--- src/rtl/uart_pkg.sv ---
// UART peripheral shared definitions:
// register map, status/control bit positions, FSM states.
package uart_pkg;

  localparam logic [1:0] ADDR_TXDATA = 2'd0;
  localparam logic [1:0] ADDR_RXDATA = 2'd1;
  localparam logic [1:0] ADDR_STATUS = 2'd2;
  localparam logic [1:0] ADDR_CTRL   = 2'd3;

  localparam int ST_TXEMPTY = 0;
  localparam int ST_TXFULL  = 1;
  localparam int ST_RXEMPTY = 2;
  localparam int ST_OVR     = 3;
  localparam int ST_FERR    = 4;
  localparam int ST_TXOVF   = 5;
  localparam int ST_TXBUSY  = 6;
  localparam int ST_RXBUSY  = 7;

  localparam int CT_IE_W    = 5;
  localparam int CT_TXFLUSH = 8;
  localparam int CT_RXFLUSH = 9;

  typedef enum logic [1:0] {
    TX_IDLE  = 2'd0,
    TX_START = 2'd1,
    TX_DATA  = 2'd2,
    TX_STOP  = 2'd3
  } tx_state_t;

  typedef enum logic [1:0] {
    RX_IDLE  = 2'd0,
    RX_START = 2'd1,
    RX_DATA  = 2'd2,
    RX_STOP  = 2'd3
  } rx_state_t;

endpackage

--- src/rtl/uart_sync_fifo.sv ---
// Synchronous FIFO with flush; a push while full
// is accepted only when a pop frees a slot that cycle.
module uart_sync_fifo #(
  parameter int WIDTH = 8,
  parameter int DEPTH = 8
) (
  input  logic                     clk,
  input  logic                     rst,
  input  logic                     push,
  input  logic                     pop,
  input  logic                     flush,
  input  logic [WIDTH-1:0]         din,
  output logic [WIDTH-1:0]         dout,
  output logic                     full,
  output logic                     empty,
  output logic [$clog2(DEPTH):0]   count
);

  localparam int AW = $clog2(DEPTH);
  localparam int NW = AW + 1;

  logic [WIDTH-1:0] mem [DEPTH];
  logic [AW-1:0]    wr_ptr;
  logic [AW-1:0]    rd_ptr;
  logic             do_push;
  logic             do_pop;

  assign empty   = (count == '0);
  assign full    = (count == NW'(DEPTH));
  assign do_pop  = pop && !empty;
  assign do_push = push && (!full || do_pop);
  assign dout    = mem[rd_ptr];

  always_ff @(posedge clk or negedge rst) begin
    if (!rst) begin
      wr_ptr <= '0;
      rd_ptr <= '0;
      count  <= '0;
    end else if (flush) begin
      wr_ptr <= '0;
      rd_ptr <= '0;
      count  <= '0;
    end else begin
      if (do_push)
        wr_ptr <= wr_ptr + AW'(1);
      if (do_pop)
        rd_ptr <= rd_ptr + AW'(1);
      if (do_push && !do_pop)
        count <= count + NW'(1);
      else if (!do_push && do_pop)
        count <= count - NW'(1);
    end
  end

  always_ff @(posedge clk) begin
    if (do_push && !flush)
      mem[wr_ptr] <= din;
  end

endmodule

--- src/rtl/uart_fifo_periph.sv ---
// Memory-mapped UART with TX/RX FIFOs, sticky
// error flags and a level interrupt.
module uart_fifo_periph
  import uart_pkg::*;
#(
  parameter int CLKS_PER_BIT = 434,
  parameter int DATA_BITS    = 8,
  parameter int FIFO_DEPTH   = 8
) (
  input  logic        clk,
  input  logic        rst,
  input  logic        wrtEn,
  input  logic        rdEn,
  input  logic [1:0]  addr,
  input  logic [31:0] WrData,
  input  logic        SerialIn,
  output logic [31:0] ReadReg,
  output logic        SerialOut,
  output logic        IrqOut
);

  localparam int CW = $clog2(CLKS_PER_BIT);
  localparam int IW = $clog2(DATA_BITS);
  localparam int NW = $clog2(FIFO_DEPTH) + 1;
  localparam logic [CW-1:0] BIT_END  = CW'(CLKS_PER_BIT - 1);
  localparam logic [CW-1:0] HALF_END = CW'(CLKS_PER_BIT / 2 - 1);
  localparam logic [IW-1:0] LAST_BIT = IW'(DATA_BITS - 1);

  logic wr_tx, wr_stat, wr_ctrl, rx_pop;
  assign wr_tx   = wrtEn && (addr == ADDR_TXDATA);
  assign wr_stat = wrtEn && (addr == ADDR_STATUS);
  assign wr_ctrl = wrtEn && (addr == ADDR_CTRL);
  assign rx_pop  = rdEn && (addr == ADDR_RXDATA);

  logic                 tx_push, tx_pop, tx_flush;
  logic                 tx_full, tx_empty;
  logic [DATA_BITS-1:0] tx_dout;
  logic [NW-1:0]        tx_count;
  logic                 rx_push, rx_flush;
  logic                 rx_full, rx_empty;
  logic [DATA_BITS-1:0] rx_dout;
  logic [NW-1:0]        rx_count;

  assign tx_push  = wr_tx && !tx_full;
  assign tx_flush = wr_ctrl && WrData[CT_TXFLUSH];
  assign rx_flush = wr_ctrl && WrData[CT_RXFLUSH];

  tx_state_t            tx_state, tx_next;
  logic [CW-1:0]        tx_cnt;
  logic [IW-1:0]        tx_idx;
  logic [DATA_BITS-1:0] tx_shreg;
  logic                 tx_bit, tx_tick;

  rx_state_t            rx_state, rx_next;
  logic [CW-1:0]        rx_cnt;
  logic [IW-1:0]        rx_idx;
  logic [DATA_BITS-1:0] rx_shreg;
  logic                 rx_s1, rx_s2, rx_s3;
  logic                 rx_fall, rx_half, rx_tick;
  logic                 ferr_set;

  uart_sync_fifo #(
    .WIDTH(DATA_BITS),
    .DEPTH(FIFO_DEPTH)
  ) u_tx_fifo (
    .clk   (clk),
    .rst   (rst),
    .push  (tx_push),
    .pop   (tx_pop),
    .flush (tx_flush),
    .din   (WrData[DATA_BITS-1:0]),
    .dout  (tx_dout),
    .full  (tx_full),
    .empty (tx_empty),
    .count (tx_count)
  );

  uart_sync_fifo #(
    .WIDTH(DATA_BITS),
    .DEPTH(FIFO_DEPTH)
  ) u_rx_fifo (
    .clk   (clk),
    .rst   (rst),
    .push  (rx_push),
    .pop   (rx_pop),
    .flush (rx_flush),
    .din   (rx_shreg),
    .dout  (rx_dout),
    .full  (rx_full),
    .empty (rx_empty),
    .count (rx_count)
  );

  // ---- TX ----
  assign tx_tick = (tx_cnt == BIT_END);

  always_ff @(posedge clk or negedge rst) begin
    if (!rst) begin
      tx_state  <= TX_IDLE;
      tx_cnt    <= '0;
      tx_idx    <= '0;
      tx_shreg  <= '0;
      SerialOut <= 1'b1;
    end else begin
      tx_state  <= tx_next;
      SerialOut <= tx_bit;
      if (tx_pop) begin
        tx_shreg <= tx_dout;
        tx_cnt   <= '0;
      end else if (tx_state != TX_IDLE) begin
        if (tx_tick) begin
          tx_cnt <= '0;
          if (tx_state == TX_START)
            tx_idx <= '0;
          if (tx_state == TX_DATA) begin
            tx_shreg <= tx_shreg >> 1;
            tx_idx   <= tx_idx + IW'(1);
          end
        end else begin
          tx_cnt <= tx_cnt + CW'(1);
        end
      end
    end
  end

  always_comb begin
    tx_next = tx_state;
    tx_pop  = 1'b0;
    unique case (tx_state)
      TX_IDLE:
        if (!tx_empty) begin
          tx_next = TX_START;
          tx_pop  = 1'b1;
        end
      TX_START:
        if (tx_tick) tx_next = TX_DATA;
      TX_DATA:
        if (tx_tick && tx_idx == LAST_BIT)
          tx_next = TX_STOP;
      TX_STOP:
        if (tx_tick) begin
          // chain straight into the next frame
          tx_next = tx_empty ? TX_IDLE : TX_START;
          tx_pop  = !tx_empty;
        end
      default: tx_next = TX_IDLE;
    endcase
  end

  always_comb begin
    tx_bit = 1'b1;
    unique case (tx_state)
      TX_START: tx_bit = 1'b0;
      TX_DATA:  tx_bit = tx_shreg[0];
      default:  tx_bit = 1'b1;
    endcase
  end

  // ---- RX ----
  assign rx_fall = rx_s3 && !rx_s2;
  assign rx_half = (rx_cnt == HALF_END);
  assign rx_tick = (rx_cnt == BIT_END);

  always_ff @(posedge clk or negedge rst) begin
    if (!rst) begin
      rx_s1    <= 1'b1;
      rx_s2    <= 1'b1;
      rx_s3    <= 1'b1;
      rx_state <= RX_IDLE;
      rx_cnt   <= '0;
      rx_idx   <= '0;
      rx_shreg <= '0;
    end else begin
      rx_s1    <= SerialIn;
      rx_s2    <= rx_s1;
      rx_s3    <= rx_s2;
      rx_state <= rx_next;
      if (rx_state == RX_IDLE) begin
        rx_cnt <= '0;
        rx_idx <= '0;
      end else if ((rx_state == RX_START && rx_half) || rx_tick) begin
        rx_cnt <= '0;
        if (rx_state == RX_DATA) begin
          rx_shreg <= {rx_s2, rx_shreg[DATA_BITS-1:1]};
          rx_idx   <= rx_idx + IW'(1);
        end
      end else begin
        rx_cnt <= rx_cnt + CW'(1);
      end
    end
  end

  always_comb begin
    rx_next  = rx_state;
    rx_push  = 1'b0;
    ferr_set = 1'b0;
    unique case (rx_state)
      RX_IDLE:
        if (rx_fall) rx_next = RX_START;
      RX_START:
        if (rx_half) rx_next = rx_s2 ? RX_IDLE : RX_DATA;
      RX_DATA:
        if (rx_tick && rx_idx == LAST_BIT)
          rx_next = RX_STOP;
      RX_STOP:
        if (rx_tick) begin
          rx_next  = RX_IDLE;
          rx_push  = rx_s2;
          ferr_set = !rx_s2;
        end
      default: rx_next = RX_IDLE;
    endcase
  end

  // ---- registers ----
  logic                 ovr, ferr, txovf, ovr_set;
  logic [CT_IE_W-1:0]   ctrl_ie;
  logic [CT_IE_W-1:0]   irq_src;
  logic [7:0]           rx_level;
  logic [31:0]          status;
  logic                 unused_bits;

  assign ovr_set  = rx_push && rx_full && !rx_pop;
  assign irq_src  = {ferr, ovr, !rx_empty, tx_full, tx_empty};
  assign rx_level = 8'(rx_count);
  assign status   = {16'b0, rx_level,
                     rx_state != RX_IDLE, tx_state != TX_IDLE,
                     txovf, ferr, ovr, rx_empty, tx_full, tx_empty};
  assign unused_bits = ^{WrData, tx_count};

  always_ff @(posedge clk or negedge rst) begin
    if (!rst) begin
      ovr     <= 1'b0;
      ferr    <= 1'b0;
      txovf   <= 1'b0;
      ctrl_ie <= '0;
      IrqOut  <= 1'b0;
    end else begin
      ovr   <= ovr_set || (ovr && !(wr_stat && WrData[ST_OVR]));
      ferr  <= ferr_set || (ferr && !(wr_stat && WrData[ST_FERR]));
      txovf <= (wr_tx && tx_full) ||
               (txovf && !(wr_stat && WrData[ST_TXOVF]));
      if (wr_ctrl)
        ctrl_ie <= WrData[CT_IE_W-1:0];
      IrqOut <= |(irq_src & ctrl_ie);
    end
  end

  always_comb begin
    ReadReg = '0;
    unique case (1'b1)
      (addr == ADDR_TXDATA): ReadReg = '0;
      (addr == ADDR_RXDATA): ReadReg = rx_empty ? '0 : 32'(rx_dout);
      (addr == ADDR_STATUS): ReadReg = status;
      (addr == ADDR_CTRL):   ReadReg = 32'(ctrl_ie);
      default:               ReadReg = '0;
    endcase
  end

endmodule
--- config.mk ---
export PLATFORM = ihp-sg13g2
export DESIGN_NAME = uart_fifo_periph
export DESIGN_NICKNAME = d
export VERILOG_FILES = /design/src/rtl/uart_pkg.sv /design/src/rtl/uart_sync_fifo.sv /design/src/rtl/uart_fifo_periph.sv
export SDC_FILE = /design/constraint.sdc
export NUM_CORES = 1
export LEC_CHECK = 0
export BUFFER_PORTS_ARGS = -buffer_cell sg13g2_buf_2
export CORE_UTILIZATION = 60
export DETAILED_ROUTE_END_ITERATION = 8
export GPL_ROUTABILITY_DRIVEN = 0
export PLACE_DENSITY = 0.82
export SLEW_MARGIN = 20
export SYNTH_ARGS = -nofsm -noshare
export SYNTH_HDL_FRONTEND = slang
export SYNTH_HIERARCHICAL = 1
export SYNTH_SLANG_ARGS = --single-unit
--- constraint.sdc ---
create_clock -name clk -period 4.2 [get_ports clk]
set_clock_uncertainty 0.05 [all_clocks]
set_input_delay 0.42 -clock clk [delete_from_list [all_inputs] [get_ports clk]]
set_output_delay 0.42 -clock clk [all_outputs]
set_load 0.005 [all_outputs]
==> results of run 1 <==
## metal layers
metal,up-vias,global-route usage [%],wire [µm]
Metal1,3509,-,-
Metal2,2988,21.9,15500
Metal3,123,13.5,12600
Metal4,2,0,490
Metal5,-,0,16
## power by group through the flow
stage	Combinational, µW	Sequential (µW)	Clock, µW
6_report	1050	3380	1610
5_1_grt	1160	3420	1700
4_1_cts	1050	3380	1630
3_5_place_dp	1050	3400	0
3_3_place_gp	1020	3390	0
2_1_floorplan	900	3310	0
## through the flow
stage | cells | hold WS (ns)
after floorplan | 1006 | 0.134
after global placement | 1034 | 0.135
after detailed placement | 1034 | 0.139
after CTS | 1068 | 0.146
after global routing | 1068 | 0.148
final | 1068 | 0.145
## registers in the layout, summed over array words and instances, names as in the netlist, 2 cells and up
signal,count
u_tx_fifo/rd_ptr,3
u_tx_fifo/count,4
rx_shreg,8
u_rx_fifo/rd_ptr,3
u_rx_fifo/wr_ptr,3
u_rx_fifo/count,4
tx_state,2
tx_cnt,9
u_rx_fifo/mem,64
rx_state,2
ctrl_ie,5
u_tx_fifo/wr_ptr,3
rx_cnt,9
rx_idx,3
u_tx_fifo/mem,64
tx_idx,3
tx_shreg,8
## area by class of cell
class	count	area [µm²]
Clock buffer	34	1410
Fill cell	1313	9430
Inverter	25	138
Multi-Input combinational cell	554	7830
Sequential cell	205	10000
Tie cell	148	1070
Timing Repair Buffer	102	795
## logic make-up (layout without fill, tap and decap cells)
family | after synthesis | count (layout) | share of synthesized area (%)
AOI/OAI and AO/OA | 77 | 77 | 4.07
xor gates and xnor gates | 26 | 26 | 2.01
buffers and inverters | 99 | 161 | 4.91
DFF | 205 | 205 | 53.4
muxes | 212 | 212 | 23.9
other | 3 | 148 | 0.116
and+or+nand+nor | 239 | 239 | 11.7
## cells in the mapped netlist (all sizes together), types with 5 or more instances
| cell type | n |
|---|---|
| nand4 | 20 |
| or4 | 8 |
| nor2 | 49 |
| nand2 | 44 |
| dfrbpq | 205 |
| nor4 | 5 |
| and2 | 20 |
| nor2b | 17 |
| a21oi | 25 |
| a21o | 7 |
| nand3 | 34 |
| mux2 | 180 |
| buf | 74 |
| mux4 | 32 |
| nor3 | 10 |
| nand2b | 20 |
| xnor2 | 15 |
| xor2 | 11 |
| inv | 25 |
| o21ai | 37 |
## worst paths after layout
| kind | from | depth (start not counted) | end | slack (ns) |
|---|---|---|---|---|
| min reg2reg | rx_s1 | 0 | rx_s2 | 0.14 |
| min | rx_s1 | 0 | rx_s2 | 0.14 |
| max reg2reg | rx_cnt[0] | 9 | u_rx_fifo/mem[6][6] | 1.65 |
| max | rx_cnt[0] | 9 | u_rx_fifo/mem[6][6] | 1.65 |
| max in group asynchronous | rst | 6 | u_tx_fifo/wr_ptr[2] | 2.65 |
| min in group asynchronous | rst | 1 | u_rx_fifo/wr_ptr[1] | 0.28 |
==> impl_results.rst, run 1 <==
.. list-table::
   :header-rows: 1

   * - Metric
     - Value
   * - Status
     - completed
   * - Layout overhead on the synthesized area
     - 13.1%
   * - Avg Synthesized Cell Area
     - 21.9 µm²
   * - Final routed wirelength across all metal layers
     - 28600 µm
   * - Most frequent standard cell in the layout excluding fill and tap cells
     - sg13g2_dfrbpq_1
   * - Rows
     - 46
   * - Relative slew slack
     - between 60 and 70%
   * - Number of max-capacitance violations reported
     - 0
   * - Area of the die
     - roughly 45000 µm²
   * - Part of the total power dissipated in sequential elements
     - between 50% and 60%
   * - Ys flop type
     - sg13g2_dfrbpq_1
   * - Net Sw Frac
     - about a fifth
   * - Count of instances resized after the clock tree is built
     - 0
   * - Chip width
     - between 200 and 250 µm
   * - Pin count of the biggest net entering global routing
     - 9
   * - Class of the tightest hold or removal check
     - flip-flop to flip-flop
   * - Peak clock frequency supported by timing
     - 0.392 GHz
   * - Initial antenna violation count
     - 0
   * - Global route total overflow
     - 0
   * - Maximum VDD drop
     - between 4 and 5 mV
   * - Number of buffers and inverters on the critical path
     - 1
   * - Wire length of the first global-routing pass
     - ~46000 µm
   * - Cell chain of the critical path
     - nand2b_1 > nor4_2 > and4_1 > nand2b_1 > inv_1 > nand2b_1 > nor2_1 > nand4_1 > mux2_1
   * - Total number of clock tree sinks
     - approximately 210
   * - Netlist Area Pre-Place
     - around 19000 µm²
   * - Worst-Skew Late Latency
     - 0.30 ns
   * - Number of H-tree levels
     - 2
   * - Synth area leader
     - sg13g2_dfrbpq_1
   * - Detailed-route via count
     - ~6600
   * - Clock period minus final worst setup slack
     - ~2.6 ns
   * - Synthesis warning total
     - 5
   * - Total non-filler cell area in the finished layout
     - approximately 21000 µm²
   * - Category of cells accounting for the largest share of critical-path delay
     - simple AND/OR/NAND/NOR gates
   * - Number of port buffers
     - 30
   * - Synth top area share
     - a little over half
   * - FF+latch count, synth
     - between 200 and 250
   * - Share of the cycle needed by the critical path after routing
     - between 60% and 70%
   * - Sequential cell area fraction in the yosys report
     - between 50 and 60%
   * - Clock Tree Root
     - sg13g2_buf_8
   * - Most frequent cells in the layout
     - 205 x sg13g2_dfrbpq_1, 178 x sg13g2_mux2_1, 128 x sg13g2_tiehi
   * - DRC marker count from the first detailed-route iteration
     - approximately 320
   * - Number of primary I/O pins
     - 73
   * - Clock transition at the registers of the reported paths
     - around 0.030 ns
   * - Avg WL per Cell
     - ~27 µm
   * - Vias per inst
     - roughly 6.2
   * - Number of detailed-routing iterations run before antenna repair
     - 4
   * - Final Max Tran Viols
     - 0
   * - Worst path slowest cell
     - sg13g2_nand4_1
   * - Crit-path max FO
     - 8
   * - Cell occurring most often along the worst timing path
     - sg13g2_nand2b_1
   * - Data arrival time of the worst path
     - 2.67 ns
   * - Post-layout nets
     - between 1000 and 1500
   * - Number of max-fanout violations in the final report
     - 0
   * - Setup repair bufs after CTS
     - 0
   * - Type of element launching the critical path
     - flip-flop
   * - Maximum count of clock buffers along a single path
     - 3
   * - Net Sw Power
     - approximately 1200 µW
   * - Starting Density
     - around 60%
   * - Power consumption
     - between 6000 and 7000 µW
   * - CP Data Required Time
     - between 4 and 5 ns
   * - Well Taps
     - 0
   * - Leakage power
     - approximately 0.73 µW
   * - Die outline height
     - ~210 µm
   * - Final setup violating endpoints
     - 0
   * - Antenna violation net count after detailed routing
     - 0
   * - Worst slew pin tran
     - ~0.85 ns
   * - Largest stage delay, worst path
     - 0.74 ns
   * - Crit Path Class
     - flip-flop to flip-flop
   * - Placement Cell Area
     - between 15000 and 20000 µm²
   * - Number of remaining DRC errors
     - 0
   * - Internal power summed over all cells
     - a little under 5000 µW
   * - CTS Buf Count
     - 31
   * - Total track usage
     - approximately 8.6%
   * - Post-DP HPWL
     - between 20000 and 25000 µm
   * - Area inside the core boundary
     - ~30000 µm²
   * - Total power density per cell area
     - around 280 nW/µm²
   * - Critical Path End Type
     - flip-flop
   * - Post-route setup TNS
     - 0 ns
   * - Hold buffer count at cts
     - 0
   * - Clock tree from TritonCTS
     - built
   * - Clock network fraction of total power
     - about a quarter
   * - Count of antenna diodes in the layout
     - 0
   * - Vias in the first global route
     - around 7000
   * - Setup Slack @ Placement
     - around 1.6 ns
   * - Unique masters post-synth
     - 40
   * - Synthesized instance count
     - 861
   * - Hold violation total from the final report
     - 0
   * - Share of post-route cells with drive strength above 1
     - 7.40%
   * - Utilization of the core after routing
     - ~69%
   * - Combinational Power Share
     - 17.4%
   * - RSZ-0062 raised after global routing
     - false
   * - Synth area leaders
     - sg13g2_dfrbpq_1 53%, sg13g2_mux2_1 17%, sg13g2_mux4_1 6.5%, sg13g2_nor2_1 1.9%, sg13g2_o21ai_1 1.8%
   * - Min setup slack post-route
     - ~1.6 ns
Note: power is estimated with default switching activity, not from simulation.
==> run 2: changes to the inputs <==
Settings changed: ABC_AREA from default to 1.
Clock period 4.2 ns to 2.4 ns, I/O delays scaled along.
==> run 2 against run 1 <==
Against the previous run:
- clock power increased by 76%
- clock-buffer cell count did not move
- fmax rose by 23%
- worst hold slack got worse by 0.052 ns
- utilization increased by 0.83 points
- cell count up 32%
- first-iteration DRC count up 40%
- register-to-register slack got worse by 1.3 ns
- largest cell class unchanged
==> impl_results.rst, run 2 <==
.. list-table::
   :header-rows: 1

   * - Metric
     - Value
   * - Layout overhead on the synthesized area
     - 15.2%
   * - Crit Path Class
     - flip-flop to flip-flop
   * - Total power density per cell area
     - 525 nW/µm² (+85%)
   * - RSZ-0062 raised after global routing
     - false
   * - Combinational Power Share
     - 21.1% (+3.7 points)
   * - Sequential cell area fraction in the yosys report
     - 54.1% (+0.75 points)
   * - Synthesized instance count
     - 1178 (+37%)
   * - Number of port buffers
     - 30 (unchanged)
   * - Maximum count of clock buffers along a single path
     - 3 (unchanged)
   * - Metal4 track demand over resource
     - 0.0697% (+0.070 points)
   * - Clock tree from TritonCTS
     - built
   * - Number of H-tree levels
     - 2 (unchanged)
   * - Global route total overflow
     - 0 (unchanged)
   * - Most crowded layer after global routing
     - Metal2
   * - Largest registers ranked by flip-flop count
     - u_rx_fifo/mem x64, u_tx_fifo/mem x64
   * - Well Taps
     - 0 (unchanged)
   * - Final routed wirelength across all metal layers
     - 31700 µm (+11%)
   * - Synth top area share
     - 54.1% (+0.75 points)
   * - Most frequent standard cell in the layout excluding fill and tap cells
     - sg13g2_dfrbpq_1
   * - Cell chain of the critical path
     - nor2_1 > nand2_1 > inv_1 > nor2_1 > nand2_2 > inv_2 > inv_1 > nand3_1 > nand2_2 > nor2_1 > inv_1 > nor2_2 > nand3_1 > buf_1 > o21ai_1
   * - Share of post-route cells with drive strength above 1
     - 9.59% (+2.2 points)
   * - Net Sw Frac
     - 24.9% (+5.3 points)
   * - Starting Density
     - 60.9% (-0.35 points)
   * - Chip width
     - 211 µm (-0.58%)
   * - Final Max Tran Viols
     - 0 (unchanged)
   * - Synth area leader
     - sg13g2_dfrbpq_1
   * - Most frequent cells in the layout
     - 205 x sg13g2_dfrbpq_1, 182 x sg13g2_nand2_1, 162 x sg13g2_o21ai_1
   * - Avg WL per Cell
     - 22.5 µm (-16%)
   * - Utilization of the core after routing
     - 70.1% (+0.83 points)
   * - Avg Synthesized Cell Area
     - 15.7 µm² (-28%)
   * - Internal power summed over all cells
     - 8420 µW (+73%)
   * - Synth area leaders
     - sg13g2_dfrbpq_1 54%, sg13g2_o21ai_1 7.9%, sg13g2_nand2_1 7.1%, sg13g2_inv_1 4.2%, sg13g2_a21oi_1 4.1%
   * - Vias per inst
     - 5.78 (-6.8%)
   * - Critical Path End Type
     - flip-flop
   * - Crit-path max FO
     - 8 (unchanged)
   * - Number of buffers and inverters on the critical path
     - 5 (+4)
   * - Clock period minus final worst setup slack
     - 2.08 ns (-0.469 ns)
   * - Wire length of the first global-routing pass
     - 51300 µm (+11%)
   * - Category of cells accounting for the largest share of critical-path delay
     - simple AND/OR/NAND/NOR gates
   * - Worst-Skew Late Latency
     - 0.30 ns (about the same)
   * - Synthesis warning total
     - 5 (unchanged)
   * - Largest stage delay, worst path
     - 0.24 ns (-0.50 ns)
   * - Number of primary I/O pins
     - 73 (unchanged)
   * - Number of remaining DRC errors
     - 0 (unchanged)
   * - Initial antenna violation count
     - 0 (unchanged)
   * - Relative slew slack
     - 78.9% (+13 points)
   * - Hold violation total from the final report
     - 0 (unchanged)
   * - Count of antenna diodes in the layout
     - 0 (unchanged)
   * - Area of the die
     - 44500 µm² (-1.2%)
   * - Net Sw Power
     - 2790 µW (+140%)
   * - Total track usage
     - 9.50% (+0.88 points)
   * - Most frequently used cell type in the post-synthesis netlist
     - sg13g2_dfrbpq_1
   * - Pin count of the biggest net entering global routing
     - 9 (unchanged)
   * - FF+latch count, synth
     - 205 (unchanged)
   * - Area inside the core boundary
     - 30500 µm² (-0.82%)
   * - Class of the tightest hold or removal check
     - input pin to flip-flop
   * - Share of the cycle needed by the critical path after routing
     - 86.8% (+26 points)
   * - Part of the total power dissipated in sequential elements
     - 53.7% (-2.2 points)
   * - Clock transition at the registers of the reported paths
     - 0.03 ns (about the same)
   * - Data arrival time of the worst path
     - 2.18 ns (-0.49 ns)
   * - Vias in the first global route
     - 8198 (+17%)
   * - Die outline height
     - 211 µm (-0.58%)
   * - CTS Buf Count
     - 31 (unchanged)
   * - Leakage power
     - 0.692 µW (-5.8%)
   * - Unique masters post-synth
     - 34 (-15%)
   * - Detailed-route via count
     - 8140 (+23%)
   * - Number of max-fanout violations in the final report
     - 0 (unchanged)
   * - Post-DP HPWL
     - 24200 µm (+15%)
   * - Number of max-capacitance violations reported
     - 0 (unchanged)
   * - Post-layout nets
     - 1446 (+31%)
   * - Worst slew pin tran
     - 0.528 ns (-0.326 ns)
   * - Post-route setup TNS
     - 0 ns (unchanged)
   * - Peak clock frequency supported by timing
     - 0.480 GHz (+23%)
   * - Netlist Area Pre-Place
     - 18600 µm² (-1.4%)
   * - Clock Tree Root
     - sg13g2_buf_8
   * - Rows
     - 46 (unchanged)
   * - Status
     - completed
   * - CP Data Required Time
     - 2.50 ns (-1.82 ns)
   * - Total number of clock tree sinks
     - 205 (unchanged)
   * - Number of detailed-routing iterations run before antenna repair
     - 4 (unchanged)
   * - Maximum VDD drop
     - 6.71 mV (+46%)
   * - Metal2 Use GR
     - 24.9% (+3.0 points)
   * - Ranking of synthesized cells by instance count
     - 205 x sg13g2_dfrbpq_1, 182 x sg13g2_nand2_1, 162 x sg13g2_o21ai_1
   * - Antenna violation net count after detailed routing
     - 0 (unchanged)
   * - Global routing Metal3 resource utilization
     - 14.2% (+0.72 points)
   * - Ys flop type
     - sg13g2_dfrbpq_1
   * - Clock network fraction of total power
     - 25.2% (-1.5 points)
   * - Type of element launching the critical path
     - flip-flop
   * - Worst path slowest cell
     - sg13g2_dfrbpq_1
   * - FILL cells
     - 1426 (+8.6%)
   * - DRC marker count from the first detailed-route iteration
     - 448 (+40%)
   * - Final setup violating endpoints
     - 0 (unchanged)
-- run 2: kinds of logic after synthesis --
| kind of cell | synth area share (%) |
|---|---|
| simple gates | 19.9 |
| buf+inv | 7.33 |
| xor+xnor | 0.548 |
| other cells | 0.117 |
| flops | 54.1 |
| compound gates | 14.2 |
| mux | 3.72 |
-- run 2: final timing paths --
| path | slack, ns | depth (start not counted) | to | from |
|---|---|---|---|---|
| min in group asynchronous | 0.11 | 1 | rx_cnt[3] | rst |
| min | 0.09 | 3 | u_tx_fifo/mem[0][4] | WrData[4] |
| max | 0.32 | 15 | u_tx_fifo/mem[5][0] | u_tx_fifo/count[3] |
| min reg2reg | 0.15 | 0 | rx_s2 | rx_s1 |
| max reg2reg | 0.32 | 15 | u_tx_fifo/mem[5][0] | u_tx_fifo/count[3] |
| max in group asynchronous | 1.48 | 4 | tx_shreg[1] | rst |
-- run 2: layout make-up --
| type | count | area, µm² | share of cell area, % |
|---|---|---|---|
| multi-input combinational | 761 | 7130 | 33.4 |
| timing repair buffer | 107 | 844 | 3.95 |
| tie | 148 | 1070 | 5.03 |
| sequential | 205 | 10000 | 47.0 |
| clock buffer | 34 | 1410 | 6.61 |
| inverter | 153 | 865 | 4.05 |
-- run 2: power by group through the flow --
stage	clock [µW]	combinational (µW)	sequential, µW
CTS	2850	2350	6020
finish	2830	2360	6020
global route	2960	2670	6090
global placement	0	2250	6020
floorplan	0	1760	5930
detailed placement	0	2310	6050
-- run 2: through the flow --
step	std cells	hold slack [ns]	total power (µW)	cell area, µm²	setup WS (ns)
after detailed placement	1370	0.141	8360	19900	0.211
after global placement	1370	0.135	8270	19900	0.247
after floorplan	1323	0.134	7690	19600	0.703
final	1408	0.0921	11200	21400	0.317
after global routing	1408	0.0749	11700	21400	0.0761
after CTS	1405	0.0754	11200	21300	0.175
-- run 2: timing repair --
item                                   4_1_cts  5_1_grt
hold buffers                                 1        0
setup buffers                                0        3
setup endpoints to repair                    0        5
gates resized for setup                      0        1
endpoints found under the hold margin        1        0
-- run 2: metal layers --
metal | wire length, µm | part of all wire [%]
Metal5 | 4 | 0.013
Metal4 | 1400 | 4.4
Metal3 | 13300 | 42
Metal2 | 17000 | 54
-- run 2: worst min-delay path, stage by stage --
cell            delay [ns]
sg13g2_buf_2          0.07
sg13g2_nand2_1        0.04
sg13g2_o21ai_1        0.05
==> run 3: changes to the inputs <==
Settings changed: BUFFER_PORTS_ARGS -buffer_cell sg13g2_buf_2 to -buffer_cell sg13g2_buf_1.
==> run 3 against run 2 <==
Against the previous run:
- fmax down 1.2%
- largest power group unchanged
- critical endpoint is now u_tx_fifo/mem[5][3]
- utilization decreased by 0.15 points
- worst hold slack gained 0.020 ns
==> impl_results.rst, run 3 (synthesis gave the netlist of run 2 again) <==
.. list-table::
   :header-rows: 1

   * - Metric
     - Value
   * - Clock period minus final worst setup slack
     - 2.11 ns (+0.0259 ns)
   * - Share of post-route cells with drive strength above 1
     - 7.74% (-1.8 points)
   * - Wire length of the first global-routing pass
     - 51800 µm (+0.93%)
   * - Post-DP HPWL
     - 24500 µm (+1.4%)
   * - Most frequent cells in the layout
     - 205 x sg13g2_dfrbpq_1, 182 x sg13g2_nand2_1, 162 x sg13g2_o21ai_1
   * - Initial antenna violation count
     - 0 (unchanged)
   * - Area inside the core boundary
     - 30500 µm² (unchanged)
   * - Type of element launching the critical path
     - flip-flop
   * - Share of the cycle needed by the critical path after routing
     - 87.9% (+1.1 points)
   * - CP Data Required Time
     - 2.51 ns (about the same)
   * - Net Sw Power
     - 2770 µW (-0.45%)
   * - DRC marker count from the first detailed-route iteration
     - 519 (+16%)
   * - Number of remaining DRC errors
     - 0 (unchanged)
   * - Final Max Tran Viols
     - 0 (unchanged)
   * - Class of the tightest hold or removal check
     - input pin to flip-flop
   * - Number of detailed-routing iterations run before antenna repair
     - 5 (+1)
   * - Largest registers ranked by flip-flop count
     - u_rx_fifo/mem x64, u_tx_fifo/mem x64
   * - FILL cells
     - 1376 (-3.5%)
   * - Chip width
     - 211 µm (unchanged)
   * - Maximum count of clock buffers along a single path
     - 3 (unchanged)
   * - Antenna violation net count after detailed routing
     - 0 (unchanged)
   * - Post-layout nets
     - 1446 (unchanged)
   * - Global route total overflow
     - 0 (unchanged)
   * - Number of max-capacitance violations reported
     - 0 (unchanged)
   * - Avg WL per Cell
     - 22.6 µm (+0.27%)
   * - Starting Density
     - 60.9% (unchanged)
   * - Total non-filler cell area in the finished layout
     - 21300 µm² (-0.22%)
   * - Clock network fraction of total power
     - 25.3% (about the same)
   * - Count of antenna diodes in the layout
     - 0 (unchanged)
   * - Die outline height
     - 211 µm (unchanged)
   * - Internal power summed over all cells
     - 8410 µW (-0.19%)
   * - Peak clock frequency supported by timing
     - 0.474 GHz (-1.2%)
   * - Status
     - completed
   * - Net Sw Frac
     - 24.8% (-0.048 points)
   * - Total track usage
     - 9.61% (+0.10 points)
   * - Relative slew slack
     - 82.0% (+3.0 points)
   * - Clock transition at the registers of the reported paths
     - 0.03 ns (about the same)
   * - Vias in the first global route
     - 8199 (+0.012%)
   * - Number of port buffers
     - 30 (unchanged)
   * - Post-route setup TNS
     - 0 ns (unchanged)
   * - Number of H-tree levels
     - 2 (unchanged)
   * - Total number of clock tree sinks
     - 205 (unchanged)
   * - Part of the total power dissipated in sequential elements
     - 53.8% (about the same)
   * - Most frequent standard cell in the layout excluding fill and tap cells
     - sg13g2_dfrbpq_1
   * - Crit-path max FO
     - 7 (-1)
   * - Well Taps
     - 0 (unchanged)
   * - Global routing Metal3 resource utilization
     - 14.5% (+0.25 points)
   * - Final routed wirelength across all metal layers
     - 31800 µm (+0.27%)
   * - Most crowded layer after global routing
     - Metal2
   * - RSZ-0062 raised after global routing
     - false
   * - Number of primary I/O pins
     - 73 (unchanged)
   * - Placement Cell Area
     - 19900 µm² (-0.26%)
   * - Data arrival time of the worst path
     - 2.22 ns (+0.04 ns)
   * - Detailed-route via count
     - 8075 (-0.80%)
   * - Worst slew pin tran
     - 0.453 ns (-0.0757 ns)
   * - Rows
     - 46 (unchanged)
   * - Worst Hold Slack
     - 0.113 ns (+0.0205 ns)
   * - Layout overhead on the synthesized area
     - 14.9%
   * - Pin count of the biggest net entering global routing
     - 9 (unchanged)
   * - Total power density per cell area
     - 524 nW/µm² (about the same)
   * - Hold violation total from the final report
     - 0 (unchanged)
   * - Worst-Skew Late Latency
     - 0.30 ns (about the same)
   * - Area of the die
     - 44500 µm² (unchanged)
   * - Final setup violating endpoints
     - 0 (unchanged)
   * - Number of max-fanout violations in the final report
     - 0 (unchanged)
   * - CTS Buf Count
     - 31 (unchanged)
   * - Metal4 track demand over resource
     - 0.0299% (-0.040 points)
   * - Metal2 Use GR
     - 25.1% (+0.18 points)
   * - Maximum VDD drop
     - 7.90 mV (+18%)
   * - Clock Tree Root
     - sg13g2_buf_8
   * - Leakage power
     - 0.701 µW (+1.4%)
   * - Clock tree from TritonCTS
     - built
   * - Critical Path End Type
     - flip-flop
   * - Crit Path Class
     - flip-flop to flip-flop
   * - Combinational Power Share
     - 20.9% (-0.2 points)
   * - Vias per inst
     - 5.74 (-0.80%)
-- run 3: worst paths after layout --
path / end / from / slack [ns] / depth (start not counted)
max in group asynchronous: tx_cnt[0] / rst / 1.44 / 4
worst min register to register: rx_s2 / rx_s1 / 0.14 / 0
worst min-delay path: u_tx_fifo/mem[0][4] / WrData[4] / 0.11 / 3
worst max register to register: u_tx_fifo/mem[5][3] / u_tx_fifo/count[3] / 0.29 / 15
min in group asynchronous: rx_cnt[3] / rst / 0.24 / 1
worst max-delay path: u_tx_fifo/mem[5][3] / u_tx_fifo/count[3] / 0.29 / 15
-- run 3: per-layer routing --
| layer | vias to the layer above | wire length [µm] |
|---|---|---|
| Metal2 | 3589 | 17800 |
| Metal5 | - | 18 |
| Metal1 | 4321 | - |
| Metal3 | 163 | 13200 |
| Metal4 | 2 | 791 |
-- run 3: power groups by stage --
stage          registers (µW)  clock network (µW)  logic [µW]
6_report                 6020                2830        2340
5_1_grt                  6080                2960        2660
4_1_cts                  6020                2850        2330
3_5_place_dp             6050                   0        2310
3_3_place_gp             6030                   0        2220
2_1_floorplan            5930                   0        1760
-- run 3: layout make-up --
cell class | count | area (µm²) | share of cell area [%]
Clock buffer | 34 | 1410 | 6.62
Multi-Input combinational cell | 761 | 7130 | 33.4
Sequential cell | 205 | 10000 | 47.1
Timing Repair Buffer | 107 | 797 | 3.74
Tie cell | 148 | 1070 | 5.04
Inverter | 153 | 865 | 4.06
-- run 3: what timing repair did --
item,4_1_cts,5_1_grt
setup endpoints to repair,0,10
hold buffers,1,0
setup buffers,0,3
gates resized for setup,0,1
hold endpoints to repair,1,0
-- run 3: through the flow --
stage	utilization [%]	instances	worst slack, ns	total power (µW)
after floorplan	-	1323	0.703	7690
after global placement	65.2	1370	0.269	8250
after detailed placement	65.2	1370	0.193	8360
after CTS	69.9	1405	0.183	11200
after global routing	70.0	1408	0.0520	11700
final	70.0	1408	0.291	11200
-- run 3: worst max-delay path: stages, from the launching register on --
cell and delay [ns]:
sg13g2_dfrbpq_1 0.24, sg13g2_nor2_1 0.06, sg13g2_nand2_1 0.06, sg13g2_inv_1 0.06, sg13g2_nor2_1 0.13, sg13g2_nand2_2 0.16, sg13g2_inv_2 0.11, sg13g2_inv_1 0.11
sg13g2_nand3_1 0.09, sg13g2_nand2_2 0.11, sg13g2_nor2_1 0.10, sg13g2_inv_1 0.08, sg13g2_nor2_2 0.14, sg13g2_nand3_1 0.17, sg13g2_buf_1 0.18, sg13g2_o21ai_1 0.12
